==> config.mk <==
export PLATFORM = ihp-sg13g2
export DESIGN_NAME = dice_seg_display_flat
export DESIGN_NICKNAME = d
export VERILOG_FILES = /design/src/rtl/dice_seg_display_pkg.sv /design/src/rtl/dice_seg_display_if.sv /design/src/rtl/dice_seg_display_bcd_to_seg.sv /design/src/rtl/dice_seg_display.sv /design/src/flat_wrapper.sv
export SDC_FILE = /design/constraint.sdc
export NUM_CORES = 1
export LEC_CHECK = 0
export BUFFER_PORTS_ARGS = -buffer_cell sg13g2_buf_1
export CORE_ASPECT_RATIO = 1.4
export CORE_UTILIZATION = 40
export DETAILED_ROUTE_END_ITERATION = 7
export PLACE_DENSITY_LB_ADDON = 0.3
export SYNTH_ARGS = -nofsm -noshare
export SYNTH_HDL_FRONTEND = slang
export SYNTH_SLANG_ARGS = --single-unit
==> constraint.sdc <==
create_clock -name clk -period 1.2 [get_ports clk]
set_input_delay 0.24 -clock clk [delete_from_list [all_inputs] [get_ports clk]]
set_output_delay 0.24 -clock clk [all_outputs]
set_load 0.1 [all_outputs]
==> src/rtl/dice_seg_display_pkg.sv <==
// Shared types and segment tables for the dice result display.
// Segment bit order is {g,f,e,d,c,b,a}, active-high.
package dice_disp_pkg;

    typedef enum logic [1:0] {
        SHOW  = 2'd0,
        ROLL  = 2'd1,
        BLINK = 2'd2
    } disp_state_t;

    localparam logic [6:0] SEG_DIGIT [0:9] = '{
        7'h3F, 7'h06, 7'h5B, 7'h4F, 7'h66,
        7'h6D, 7'h7D, 7'h07, 7'h7F, 7'h6F
    };
    localparam logic [6:0] SEG_DASH  = 7'h40;
    localparam logic [6:0] SEG_BLANK = 7'h00;

    // Spinning single segment a..f used while a roll is in progress.
    localparam int         ANIM_STEPS = 6;
    localparam logic [6:0] SEG_ANIM [0:ANIM_STEPS-1] = '{
        7'h01, 7'h02, 7'h04, 7'h08, 7'h10, 7'h20
    };

endpackage

==> src/rtl/dice_seg_display_if.sv <==
// Roller-to-display signal bundle: BCD pair and roll flag in, segment drive out.
interface dice_seg_display_if;
    logic [3:0] digit10_in;
    logic [3:0] digit1_in;
    logic       rolling;
    logic [6:0] seg;
    logic [1:0] dig_sel;
    logic       settled;

    modport master (
        output digit10_in, digit1_in, rolling,
        input  seg, dig_sel, settled
    );

    modport slave (
        input  digit10_in, digit1_in, rolling,
        output seg, dig_sel, settled
    );
endinterface

==> src/rtl/dice_seg_display_bcd_to_seg.sv <==
// Combinational BCD to 7-segment decoder; codes above 9 show a dash.
module bcd_to_seg
    import dice_disp_pkg::*;
(
    input  logic [3:0] bcd,
    output logic [6:0] seg
);
    always_comb begin
        seg = SEG_DASH;
        if (bcd <= 4'd9) seg = SEG_DIGIT[bcd];
    end
endmodule

==> src/rtl/dice_seg_display.sv <==
// Two-digit multiplexed 7-segment driver for the dice roller result.
// Optional settle blink after a roll is compiled in with SETTLE_BLINK_EN.
//   state | meaning
//   SHOW  | frozen snapshot shown steadily, settled=1
//   ROLL  | button held, spinning-segment animation
//   BLINK | snapshot blinks 4 on/4 off phases before SHOW (SETTLE_BLINK_EN only)
module dice_seg_display
    import dice_disp_pkg::*;
#(
    parameter int REFRESH_DIV = 64,
    parameter int ANIM_DIV    = 2048,
    parameter int BLINK_DIV   = 4096
) (
    input  logic              clk,
    input  logic              rst,
    dice_seg_display_if.slave bus
);
    localparam int RW   = $clog2(REFRESH_DIV);
    // One timer width serves both the animation and blink down-counters.
    localparam int TMAX = (ANIM_DIV > BLINK_DIV) ? ANIM_DIV : BLINK_DIV;
    localparam int TW   = $clog2(TMAX) + 1;
    localparam logic [RW-1:0] REF_LAST  = RW'(REFRESH_DIV - 1);
    localparam logic [TW-1:0] ANIM_LOAD = TW'(ANIM_DIV - 1);
`ifdef SETTLE_BLINK_EN
    localparam logic [TW-1:0] BLINK_LOAD    = TW'(BLINK_DIV - 1);
    localparam disp_state_t   CAPTURE_STATE = BLINK;
`else
    localparam disp_state_t   CAPTURE_STATE = SHOW;
`endif

    disp_state_t   state, state_d;
    logic          roll_q, capture, digit_q;
    logic [3:0]    snap10, snap1, digit_val;
    logic [RW-1:0] ref_cnt;
    logic [TW-1:0] anim_cnt;
    logic [2:0]    anim_idx;
    logic [6:0]    dec_seg, show_seg, seg_d, seg_q;
    logic [1:0]    slot_sel, show_dig, dig_d, dig_q;
    logic          settled_d, settled_q;
`ifdef SETTLE_BLINK_EN
    logic [TW-1:0] blink_cnt;
    logic [2:0]    blink_phase;
    logic          blink_done;

    assign blink_done = (blink_cnt == '0) && (blink_phase == 3'd7);
`endif

    assign capture   = roll_q & ~bus.rolling;
    assign digit_val = digit_q ? snap10 : snap1;

    bcd_to_seg u_dec (
        .bcd (digit_val),
        .seg (dec_seg)
    );

    always_ff @(posedge clk) begin
        if (rst) state <= SHOW;
        else     state <= state_d;
    end

    always_comb begin
        state_d = state;
        case (state)
            SHOW:    if (bus.rolling) state_d = ROLL;
            ROLL:    if (capture) state_d = CAPTURE_STATE;
`ifdef SETTLE_BLINK_EN
            BLINK: begin
                if (bus.rolling)     state_d = ROLL;
                else if (blink_done) state_d = SHOW;
            end
`endif
            default: state_d = SHOW;
        endcase
    end

    always_comb begin
        slot_sel = digit_q ? 2'b10 : 2'b01;
        show_seg = dec_seg;
        show_dig = slot_sel;
        // Leading zero suppressed, but "00" (a roll of 100) stays lit.
        if (digit_q && snap10 == 4'd0 && snap1 != 4'd0) begin
            show_seg = SEG_BLANK;
            show_dig = 2'b00;
        end
        seg_d     = SEG_BLANK;
        dig_d     = 2'b00;
        settled_d = 1'b0;
        case (state)
            SHOW: begin
                seg_d     = show_seg;
                dig_d     = show_dig;
                settled_d = 1'b1;
            end
            ROLL: begin
                seg_d = SEG_ANIM[anim_idx];
                dig_d = slot_sel;
            end
`ifdef SETTLE_BLINK_EN
            BLINK: begin
                if (!blink_phase[0]) begin
                    seg_d = show_seg;
                    dig_d = show_dig;
                end
            end
`endif
            default: ;
        endcase
    end

    always_ff @(posedge clk) begin
        if (rst) begin
            roll_q   <= 1'b0;
            snap10   <= 4'd0;
            snap1    <= 4'd1;
            ref_cnt  <= '0;
            digit_q  <= 1'b0;
            anim_cnt <= '0;
            anim_idx <= '0;
        end else begin
            roll_q <= bus.rolling;
            if (capture) begin
                snap10 <= bus.digit10_in;
                snap1  <= bus.digit1_in;
            end
            if (ref_cnt == REF_LAST) begin
                ref_cnt <= '0;
                digit_q <= ~digit_q;
            end else begin
                ref_cnt <= ref_cnt + 1'b1;
            end
            if (state_d == ROLL && state != ROLL) begin
                anim_cnt <= ANIM_LOAD;
                anim_idx <= '0;
            end else if (state == ROLL) begin
                if (anim_cnt == '0) begin
                    anim_cnt <= ANIM_LOAD;
                    anim_idx <= (anim_idx == 3'(ANIM_STEPS - 1)) ? 3'd0 : anim_idx + 3'd1;
                end else begin
                    anim_cnt <= anim_cnt - 1'b1;
                end
            end
        end
    end

`ifdef SETTLE_BLINK_EN
    always_ff @(posedge clk) begin
        if (rst) begin
            blink_cnt   <= '0;
            blink_phase <= '0;
        end else if (state_d == BLINK && state != BLINK) begin
            blink_cnt   <= BLINK_LOAD;
            blink_phase <= '0;
        end else if (state == BLINK) begin
            if (blink_cnt == '0) begin
                blink_cnt   <= BLINK_LOAD;
                blink_phase <= blink_phase + 3'd1;
            end else begin
                blink_cnt <= blink_cnt - 1'b1;
            end
        end
    end
`endif

    always_ff @(posedge clk) begin
        if (rst) begin
            seg_q     <= SEG_BLANK;
            dig_q     <= 2'b00;
            settled_q <= 1'b0;
        end else begin
            seg_q     <= seg_d;
            dig_q     <= dig_d;
            settled_q <= settled_d;
        end
    end

    assign bus.seg     = seg_q;
    assign bus.dig_sel = dig_q;
    assign bus.settled = settled_q;
endmodule

==> src/flat_wrapper.sv <==
// flat-port wrapper written by rule: the top's interface ports become plain ports
module dice_seg_display_flat import dice_disp_pkg::*;
#(
    parameter int REFRESH_DIV = 64,
    parameter int ANIM_DIV    = 2048,
    parameter int BLINK_DIV   = 4096
)
  (clk, rst, bus_digit10_in, bus_digit1_in, bus_rolling, bus_seg, bus_dig_sel, bus_settled);
  dice_seg_display_if bus_i ();
  input  logic clk;
  input  logic rst;
  input wire logic [$bits(bus_i.digit10_in)-1:0] bus_digit10_in;
  input wire logic [$bits(bus_i.digit1_in)-1:0] bus_digit1_in;
  input wire logic [$bits(bus_i.rolling)-1:0] bus_rolling;
  output wire logic [$bits(bus_i.seg)-1:0] bus_seg;
  output wire logic [$bits(bus_i.dig_sel)-1:0] bus_dig_sel;
  output wire logic [$bits(bus_i.settled)-1:0] bus_settled;
  assign bus_i.digit10_in = bus_digit10_in;
  assign bus_i.digit1_in = bus_digit1_in;
  assign bus_i.rolling = bus_rolling;
  assign bus_seg = bus_i.seg;
  assign bus_dig_sel = bus_i.dig_sel;
  assign bus_settled = bus_i.settled;
  dice_seg_display #(.REFRESH_DIV(REFRESH_DIV), .ANIM_DIV(ANIM_DIV), .BLINK_DIV(BLINK_DIV)) u_core (.clk(clk), .rst(rst), .bus(bus_i));
endmodule
==> impl_metrics.tcl, run 1 <==
set metrics [dict create \
    cts_buffers 9 \
    wl_um 5750 \
    grt_util_all_layers_pct 4.82 \
    grt_max_degree 9 \
    grt_setup_unrepaired "false" \
    antenna_found_initial 0 \
    ys_ff_latch 43 \
    drcViolationCount 0 \
    die_x_um 118 \
    num-nets-final 326 \
    dieArea_um2 18000 \
    fin_crit_ns 1.08 \
    fmax_mhz 927 \
    endpoint_kind "flip-flop" \
    min_period_over_period_pct 89.9 \
    ir_worst_vdd_mv 6.91 \
    dpl.hpwl_um 4460 \
    avgSynthCellArea_um2 16.4 \
    syn_to_final_growth_pct 16.1 \
    synth_top_area_share_pct 54.0 \
    drive_above_1_share_pct 5.03 \
    r2r-start "u_core.anim_cnt[6]" \
    drv_fanout 0 \
    report.final.setup_viol 0 \
    skew_ns 0.00632 \
    worstHoldStart "bus_digit1_in[2]" \
    tritoncts "done" \
    r2r_slack_ns 0.12 \
    cp-start-kind "flip-flop" \
    crit_arrival_ns 1.20 \
    synth_sequential_area_ratio_pct 54.0 \
    hold_viol_final 0 \
    routed-wl-metal3_um 2100 \
    ff2ff_path_depth 5 \
    top_layer "Metal5" \
    grt_pass1_vias 1605 \
    whs_path_depth 3 \
    synth_warnings 1 \
    synthTopCellsByArea "dfrbpq_1 54%, nand2_1 5.2%, nor2_1 5.2%" \
    synth_common_cells "43 x dfrbpq_1, 28 x nand2_1, 28 x nor2_1" \
    dr_wl_metal4_um 55 \
    io_buffers 20 \
    rows 30 \
    clk_pin_slew_ns 0.05 \
    tightestPinTransition_ns 0.422 \
    netlist_area_um2 3900 \
    synth_top_flop_cell "dfrbpq_1" \
    final_util_pct 48.1 \
    viasPerCell 5.29 \
    ant_nets 0 \
    finalSetupTns_ns 0 \
    clk_latency_ns 0.23 \
    postCtsHoldBufs 0 \
    relSlewSlack_pct 83.2 \
    cts-htree-levels 3 \
    clockBufferDepth 2 \
    criticalPathCategory "flip-flop to flip-flop" \
    total_power_mw 2.93 \
    taps 0 \
    hold_class "primary input to flip-flop" \
    slew_viol_final 0 \
    overflow 0 \
    start_util_pct 41.4 \
    n_antenna_cell 0 \
    path_max_fanout 7 \
    ys_types 30 \
    coreArea_um2 9420 \
    grt_pass1_wl_um 9580 \
    p_per_area_nw_per_um2 647 \
    timing.max_cap.violations 0 \
    netlist_instances 238 \
    routabilityCongestion 0.463 \
    yosysMostFrequentCell "dfrbpq_1" \
    synth_area_leader_cell "dfrbpq_1" \
    hold_end "u_core.snap1[2]" \
    cts_root_buf "buf_4" \
    die_y_um 152 \
    ios 21 \
    p_leak_nw 314 \
    drt-initial-drc-count 118 \
    numClockSinks 43 \
    num_vias 1681 \
    drt-metal2-wl_um 3600 \
    cp_data_required_time_ns 1.32 \
    drtPass1Iterations 4 \
    r2r-end "u_core.anim_idx[0]" \
    wl_per_cell_um 18.1 \
    status "complete, no violations" \
]
-- per-layer routing --
layer	track usage [%]	vias to the layer above
Metal5	0	-
Metal4	0	4
Metal3	6.29	30
Metal2	13.8	692
Metal1	-	955
-- through the flow --
step | area, um2 | hold WS (ns) | worst slack, ns | cells
floorplan | 4200 | 0.270 | 0.141 | 280
global placement | 4360 | 0.293 | 0.115 | 303
detailed placement | 4360 | 0.298 | 0.0809 | 303
CTS | 4520 | 0.167 | 0.0582 | 317
global route | 4530 | 0.161 | 0.0177 | 318
finish | 4530 | 0.176 | 0.121 | 318
-- worst max-delay path, stage by stage, from the launching register on --
cell and delay, ns:
dfrbpq_1 0.23, or4_1 0.27, nand2b_1 0.13, nor4_2 0.12, xor2_1 0.13, and2_1 0.09
-- cell usage in the layout, fill, tap and decap left out, types with 2 or more instances in the layout --
cell type,count
dfrbpq_1,43
tiehi,43
buf_1,31
nor2_1,28
nand2_1,28
a21oi_1,21
o21ai_1,18
inv_1,16
nor3_1,15
nand3_1,12
nand2b_1,11
buf_4,9
xnor2_1,6
nor2b_1,5
mux2_1,5
nor4_1,4
or2_1,4
xor2_1,3
and2_1,2
a21o_1,2
nor4_2,2
buf_2,2
-- area by class of cell --
type / instances / area [um2]
fillers: 591 / 4890
flip-flops and latches: 43 / 2110
multi-input cells: 174 / 1650
tie cells: 43 / 312
repair buffers: 33 / 243
clock buffers: 9 / 131
inverters: 11 / 59.9
clock inverters: 5 / 27.2
-- logic make-up after synthesis --
group	synth area share, %
AOI/OAI and AO/OA	10.4
xor gates and xnor gates	3.35
buffers and inverters	3.49
DFF	54.0
and+or+nand+nor	25.7
other	0.186
muxes	2.84
-- sequential cells by signal, summed over array words and instances, names as in the netlist --
| name | cells |
|---|---|
| u_core.state | 1 |
| u_core.anim_idx | 3 |
| u_core.bus.seg | 7 |
| u_core.bus.settled | 1 |
| u_core.ref_cnt | 6 |
| u_core.digit_q | 1 |
| u_core.bus.dig_sel | 2 |
| u_core.snap10 | 4 |
| u_core.anim_cnt | 13 |
| u_core.roll_q | 1 |
| u_core.snap1 | 4 |
-- worst max path at each step --
stage / from / to / slack, ns / cells past startpoint
floorplan: u_core.anim_cnt[0] / u_core.anim_idx[1] / 0.14 / 6
global placement: u_core.anim_cnt[4] / u_core.anim_idx[1] / 0.11 / 6
detailed placement: u_core.anim_cnt[4] / u_core.anim_idx[1] / 0.08 / 6
CTS: u_core.anim_cnt[4] / u_core.anim_idx[1] / 0.06 / 6
global route: u_core.anim_cnt[4] / u_core.anim_idx[1] / 0.02 / 6
finish: u_core.anim_cnt[6] / u_core.anim_idx[0] / 0.12 / 5
-- power by group --
| group | total [mW] | switching [mW] | internal, mW |
|---|---|---|---|
| registers | 2.05 | 0.0374 | 2.01 |
| logic | 0.270 | 0.183 | 0.0873 |
| clock network | 0.611 | 0.322 | 0.288 |
| total | 2.93 | 0.543 | 2.39 |
-- what timing repair did --
action                     CTS  global route
gates resized for setup      0             1
setup buffers                0             1
setup endpoints to repair    0             3
hold endpoints to repair     0             0
Note: power is estimated with default switching activity, not from simulation.
==> run 2: changes to the inputs <==
==> constraint.sdc (replaced) <==
create_clock -name clk -period 0.9 [get_ports clk]
set_input_delay 0.18 -clock clk [delete_from_list [all_inputs] [get_ports clk]]
set_output_delay 0.18 -clock clk [all_outputs]
set_load 0.1 [all_outputs]
==> run 2 against run 1 <==
The flow now finishes with violations (setup timing); non-clock buffer count grew 60; global-route usage grew 0.74 points; die area is the same; hold slack lost 0.068 ns; count of clock-buffer cells in the layout grew 2; register-to-register slack lost 0.20 ns; via count grew 14%; first-iteration DRC count shrank 14%; routed wire length grew 20%; critical path type unchanged; largest cell class unchanged.
==> impl_metrics.tcl, run 2 (synthesis results as in run 1) <==
set metrics [dict create \
    die_y_um 152 \
    final_common_cell "buf_1" \
    clockBufferDepth 2 \
    antenna_found_initial 0 \
    critical_path.cell_chain "or4_1, buf_1, nor4_2, nand3_1, o21ai_1" \
    io_buffers 20 \
    numClockSinks 43 \
    p_leak_nw 282 \
    clk_latency_ns 0.23 \
    wl_um 6900 \
    grt_pass1_vias 1871 \
    viasPerCell 5.06 \
    grt_setup_unrepaired "true" \
    taps 0 \
    start_util_pct 41.4 \
    report.final.setup_viol 15 \
    total_power_mw 4.11 \
    grt_pass1_wl_um 11100 \
    path_max_fanout 4 \
    pre_cts_ws_ns -0.0629 \
    dpl.hpwl_um 4920 \
    drive_above_1_share_pct 21.8 \
    overflow 0 \
    skew_ns 0.00739 \
    tritoncts "done" \
    finalSetupTns_ns -0.568 \
    num_vias 1921 \
    cp_slowest_cell "or4_1" \
    fin_crit_ns 0.977 \
    syn_to_final_growth_pct 36.5 \
    rows 30 \
    final_area_um2 5320 \
    grt_max_degree 9 \
    dpl.cell_count 346 \
    die_x_um 118 \
    drt-initial-drc-count 101 \
    largest_reg_flops 13 \
    dieArea_um2 18000 \
    grt_util_all_layers_pct 5.56 \
    min_period_over_period_pct 109 \
    routabilityCongestion 0.467 \
    fmax_mhz 1020 \
    setup_slack_ns -0.0765 \
    slew_viol_final 0 \
    criticalPathCategory "flip-flop to flip-flop" \
    postCtsHoldBufs 0 \
    cp-start-kind "flip-flop" \
    timing.max_cap.violations 0 \
    drtPass1Iterations 4 \
    crit_arrival_ns 1.08 \
    dpl-instance-area_um2 4810 \
    final_cell_mix "67 x buf_1, 43 x tiehi, 32 x dfrbpq_1" \
    endpoint_kind "flip-flop" \
    violations "setup timing" \
    ir_worst_vdd_mv 6.58 \
    clk_pin_slew_ns 0.05 \
    cts_buffers 9 \
    hold_class "primary input to flip-flop" \
    slowest_delay_ns 0.22 \
    p_per_area_nw_per_um2 771 \
    regMostFlops "u_core.anim_cnt" \
    coreArea_um2 9420 \
    drcViolationCount 0 \
    hold_viol_final 0 \
    num-nets-final 386 \
    n_antenna_cell 0 \
    drv_fanout 0 \
    ant_nets 0 \
    tightestPinTransition_ns 0.186 \
    cp_data_required_time_ns 1.01 \
    cts-htree-levels 3 \
    fin_cells 380 \
    relSlewSlack_pct 92.6 \
    wl_per_cell_um 18.1 \
    status "finished, violations left" \
    cts_root_buf "buf_4" \
    ios 21 \
]
run 2: cell count changes in the layout (fill, tap and decap cells not counted), moves of 5 or more:
cell / previous run / this run
buf_4: 9 / 21
a21oi_1: 21 / 16
buf_1: 31 / 67
dfrbpq_2: 0 / 11
nor3_2: 1 / 8
nor2_1: 28 / 21
nand2b_2: 0 / 5
dfrbpq_1: 43 / 32
nand2b_1: 11 / 6
nor2_2: 1 / 8
a21oi_2: 0 / 5
buf_2: 2 / 12
nor3_1: 15 / 8
run 2: layout make-up:
cell class / count / area, um2
fill: 523 / 4090
timing repair buffer: 93 / 849
multi-input combinational: 174 / 1800
inverter: 11 / 59.9
sequential: 43 / 2130
clock buffer: 11 / 145
clock inverter: 5 / 27.2
tie: 43 / 312
run 2: power breakdown:
part	internal (mW)	total, mW	switching, mW
clock network	0.409	0.854	0.445
registers	2.69	2.73	0.0354
logic	0.213	0.522	0.310
run 2: critical path, delay by kind of cell (launching register included):
kind	cells	cell delay, ns
AOI/OAI and AO/OA	1	0.05
buffers and inverters	1	0.08
and+or+nand+nor	3	0.53
DFF	1	0.19
run 2: per-stage QoR:
stage	util, %	hold WS (ns)
after global routing	56.5	0.0884
after global placement	51.1	0.292
after floorplan	-	0.270
final	56.5	0.108
after CTS	54.5	0.0870
after detailed placement	51.1	0.295
run 2: repair_timing:
action                                  4_1_cts  5_1_grt
endpoints found under the setup margin       17       24
pin swaps                                    16       17
resized for setup                            13       32
setup buffers                                13        7
run 2: metal layers:
| metal | vias to the layer above | GRT usage [%] | wire, um |
|---|---|---|---|
| Metal5 | - | 0 | 0 |
| Metal1 | 1080 | - | - |
| Metal4 | 0 | 0 | 190 |
| Metal3 | 37 | 7.39 | 2420 |
| Metal2 | 804 | 15.8 | 4290 |
run 2: worst paths after layout:
path	startpoint	cells after the start	to	slack [ns]
worst max-delay path	u_core.anim_cnt[7]	5	u_core.anim_idx[2]	-0.08
worst min register to register	u_core.anim_cnt[10]	2	u_core.anim_cnt[10]	0.30
worst max register to register	u_core.anim_cnt[7]	5	u_core.anim_idx[2]	-0.08
worst min-delay path	bus_digit10_in[2]	3	u_core.snap10[2]	0.11
==> run 3: changes to the inputs <==
--- a/config.mk
+++ b/config.mk
@@ -5,6 +5,7 @@
 export SDC_FILE = /design/constraint.sdc
 export NUM_CORES = 1
 export LEC_CHECK = 0
+export ABC_AREA = 1
 export BUFFER_PORTS_ARGS = -buffer_cell sg13g2_buf_1
 export CORE_ASPECT_RATIO = 1.4
 export CORE_UTILIZATION = 40
==> constraint.sdc (replaced) <==
create_clock -name clk -period 1 [get_ports clk]
set_input_delay 0.2 -clock clk [delete_from_list [all_inputs] [get_ports clk]]
set_output_delay 0.2 -clock clk [all_outputs]
set_load 0.1 [all_outputs]
==> run 3 against run 2 <==
The flow now finishes without violations; global-route usage is 0.45 points lower; combinational power shrank 25%; clock power shrank 16%; sequential power shrank 9.9%; register-to-register slack better by 0.13 ns; highest routed layer unchanged.
==> impl_metrics.tcl, run 3 <==
set metrics [dict create \
    ff2ff_path_depth 8 \
    drcViolationCount 0 \
    clockPowerShare_pct 20.1 \
    ios 21 \
    overflow 0 \
    ys_types 21 \
    synth_sequential_area_ratio_pct 55.1 \
    synth_top_flop_cell "dfrbpq_1" \
    p_int_mw 2.90 \
    drive_above_1_share_pct 15.5 \
    switching_share_pct 18.9 \
    cts_buffers 9 \
    io_buffers 20 \
    cts_root_buf "buf_4" \
    clk_latency_ns 0.23 \
    dr_wl_metal4_um 53 \
    slew_viol_final 0 \
    postCtsHoldBufs 0 \
    hold_class "primary input to flip-flop" \
    rows 30 \
    clockBufferDepth 2 \
    skew_ns 0.00324 \
    netlist_area_um2 3830 \
    timing.max_cap.violations 0 \
    clk_pin_slew_ns 0.04 \
    ys_ff_latch 43 \
    criticalPathCategory "flip-flop to flip-flop" \
    top_layer "Metal4" \
    wl_um 5960 \
    grt_util_all_layers_pct 5.11 \
    regMostFlops "u_core.anim_cnt" \
    crit_start "u_core.anim_cnt[1]" \
    fmax_mhz 1060 \
    grt_max_degree 9 \
    routabilityCongestion 0.465 \
    synth_common_cells "44 x nand2_1, 43 x dfrbpq_1, 34 x a21oi_1" \
    pwr-share-seq_pct 69.0 \
    yosysMostFrequentCell "nand2_1" \
    grt_pass1_wl_um 9810 \
    wl_per_cell_um 16.8 \
    tritoncts "done" \
    final_util_pct 50.4 \
    fin_crit_ns 0.947 \
    crit_arrival_ns 1.06 \
    drtPass1Iterations 4 \
    endpoint_kind "flip-flop" \
    n_antenna_cell 0 \
    combPwrFrac_pct 10.9 \
    start_util_pct 41.1 \
    final_cell_mix "43 x tiehi, 38 x buf_1, 38 x dfrbpq_1" \
    switchingPower_mw 0.675 \
    num-nets-final 362 \
    dpl.cell_count 332 \
    drv_fanout 0 \
    die_x_um 118 \
    largest_reg_flops 13 \
    viasPerCell 4.92 \
    path_max_fanout 3 \
    cp-endpoint "u_core.anim_cnt[8]" \
    final_common_cell "tiehi" \
    avgSynthCellArea_um2 15.1 \
    cp-start-kind "flip-flop" \
    drt-initial-drc-count 67 \
    drt-metal2-wl_um 3740 \
    holdWs_ns 0.167 \
    synthTopCellsByArea "dfrbpq_1 55%, nand2_1 8.3%, a21oi_1 8.1%" \
    coreArea_um2 9310 \
    die_y_um 151 \
    pre_cts_ws_ns -0.0102 \
    routed-wl-metal3_um 2170 \
    p_per_area_nw_per_um2 762 \
    grt_setup_unrepaired "true" \
    setup_slack_ns 0.0528 \
    numClockSinks 43 \
    synth_area_leader_cell "dfrbpq_1" \
    netlist_instances 254 \
    p_leak_nw 301 \
    tightestPinTransition_ns 0.217 \
    status "complete, no violations" \
    ant_nets 0 \
    whs_path_depth 3 \
    r2r-end "u_core.anim_cnt[8]" \
    hold_viol_final 0 \
    synth_top_area_share_pct 55.1 \
    fin_cells 354 \
    report.final.setup_viol 0 \
    cts-htree-levels 3 \
    relSlewSlack_pct 91.3 \
    grt_pass1_vias 1737 \
    cp_data_required_time_ns 1.11 \
    fillCellCount 578 \
    taps 0 \
    num_vias 1741 \
    dieArea_um2 17700 \
    syn_to_final_growth_pct 22.6 \
    min_period_over_period_pct 94.7 \
    r2r-start "u_core.anim_cnt[1]" \
    antenna_found_initial 0 \
    dpl.hpwl_um 4580 \
    ir_worst_vdd_mv 5.49 \
    synth_warnings 1 \
    r2r_slack_ns 0.05 \
]
## run 3: changes by cell type in the layout (fill, tap and decap cells not counted), sizes merged, moves of 5 or more
| cell | delta |
|---|---|
| nand2b | -8 |
| nand2 | +16 |
| xnor2 | -6 |
| inv | +24 |
| mux2 | -6 |
| nor2 | +9 |
| nor4 | -5 |
| a21oi | +13 |
| nor3 | -6 |
| buf | -44 |
## run 3: per-layer routing
layer	up-vias	global-route usage, %
Metal1	1008	-
Metal2	723	15.2
Metal3	10	6.49
Metal4	0	0
Metal5	-	0
## run 3: what timing repair did
item	CTS	global route
setup endpoints to repair	4	19
endpoints found under the hold margin	0	0
setup buffers	0	8
pin swaps	0	6
gates resized for setup	1	22
## run 3: final cells by class
class | count | area, um2 | share of cell area, %
timing repair buffer | 51 | 408 | 8.70
tie | 43 | 312 | 6.65
clock inverter | 5 | 27.2 | 0.580
clock buffer | 9 | 131 | 2.79
inverter | 35 | 196 | 4.18
sequential | 43 | 2120 | 45.1
multi-input combinational | 168 | 1500 | 32.0
## run 3: power by group through the flow
stage | clock (mW) | sequential, mW | combinational (mW)
floorplan | 0 | 2.57 | 0.193
global route | 0.824 | 2.47 | 0.436
global placement | 0 | 2.48 | 0.366
CTS | 0.749 | 2.46 | 0.372
detailed placement | 0 | 2.49 | 0.370
finish | 0.719 | 2.46 | 0.390
## run 3: worst min path at each step
stage | start | endpoint
after floorplan | u_core.ref_cnt[0] | u_core.ref_cnt[0]
after global placement | u_core.ref_cnt[0] | u_core.ref_cnt[0]
after detailed placement | u_core.ref_cnt[0] | u_core.ref_cnt[0]
after CTS | bus_digit10_in[3] | u_core.snap10[3]
after global routing | bus_digit10_in[0] | u_core.snap10[0]
final | bus_digit10_in[3] | u_core.snap10[3]
## run 3: worst max-delay path: stages (launching register included)
cell and delay, ns:
dfrbpq_2 0.19, nor2_2 0.07, inv_1 0.04, nor3_1 0.17, buf_1 0.12, nand4_1 0.09, nand2_1 0.05, nor2b_1 0.03
nor2b_1 0.05
## run 3: kinds of logic after synthesis
logic type	Yosys count	share of synthesized area, %
simple gates	118	25.4
compound gates	49	11.7
flops	43	55.1
buf+inv	42	7.30
xor+xnor	1	0.379
other cells	1	0.190
## run 3: through the flow
| stage | area, um2 | TNS [ns] | total power, mW |
|---|---|---|---|
| detailed placement | 4390 | -0.0131 | 2.86 |
| CTS | 4550 | 0 | 3.58 |
| global placement | 4390 | 0 | 2.85 |
| global route | 4690 | -0.143 | 3.73 |
| finish | 4690 | 0 | 3.57 |
| floorplan | 4130 | 0 | 2.76 |
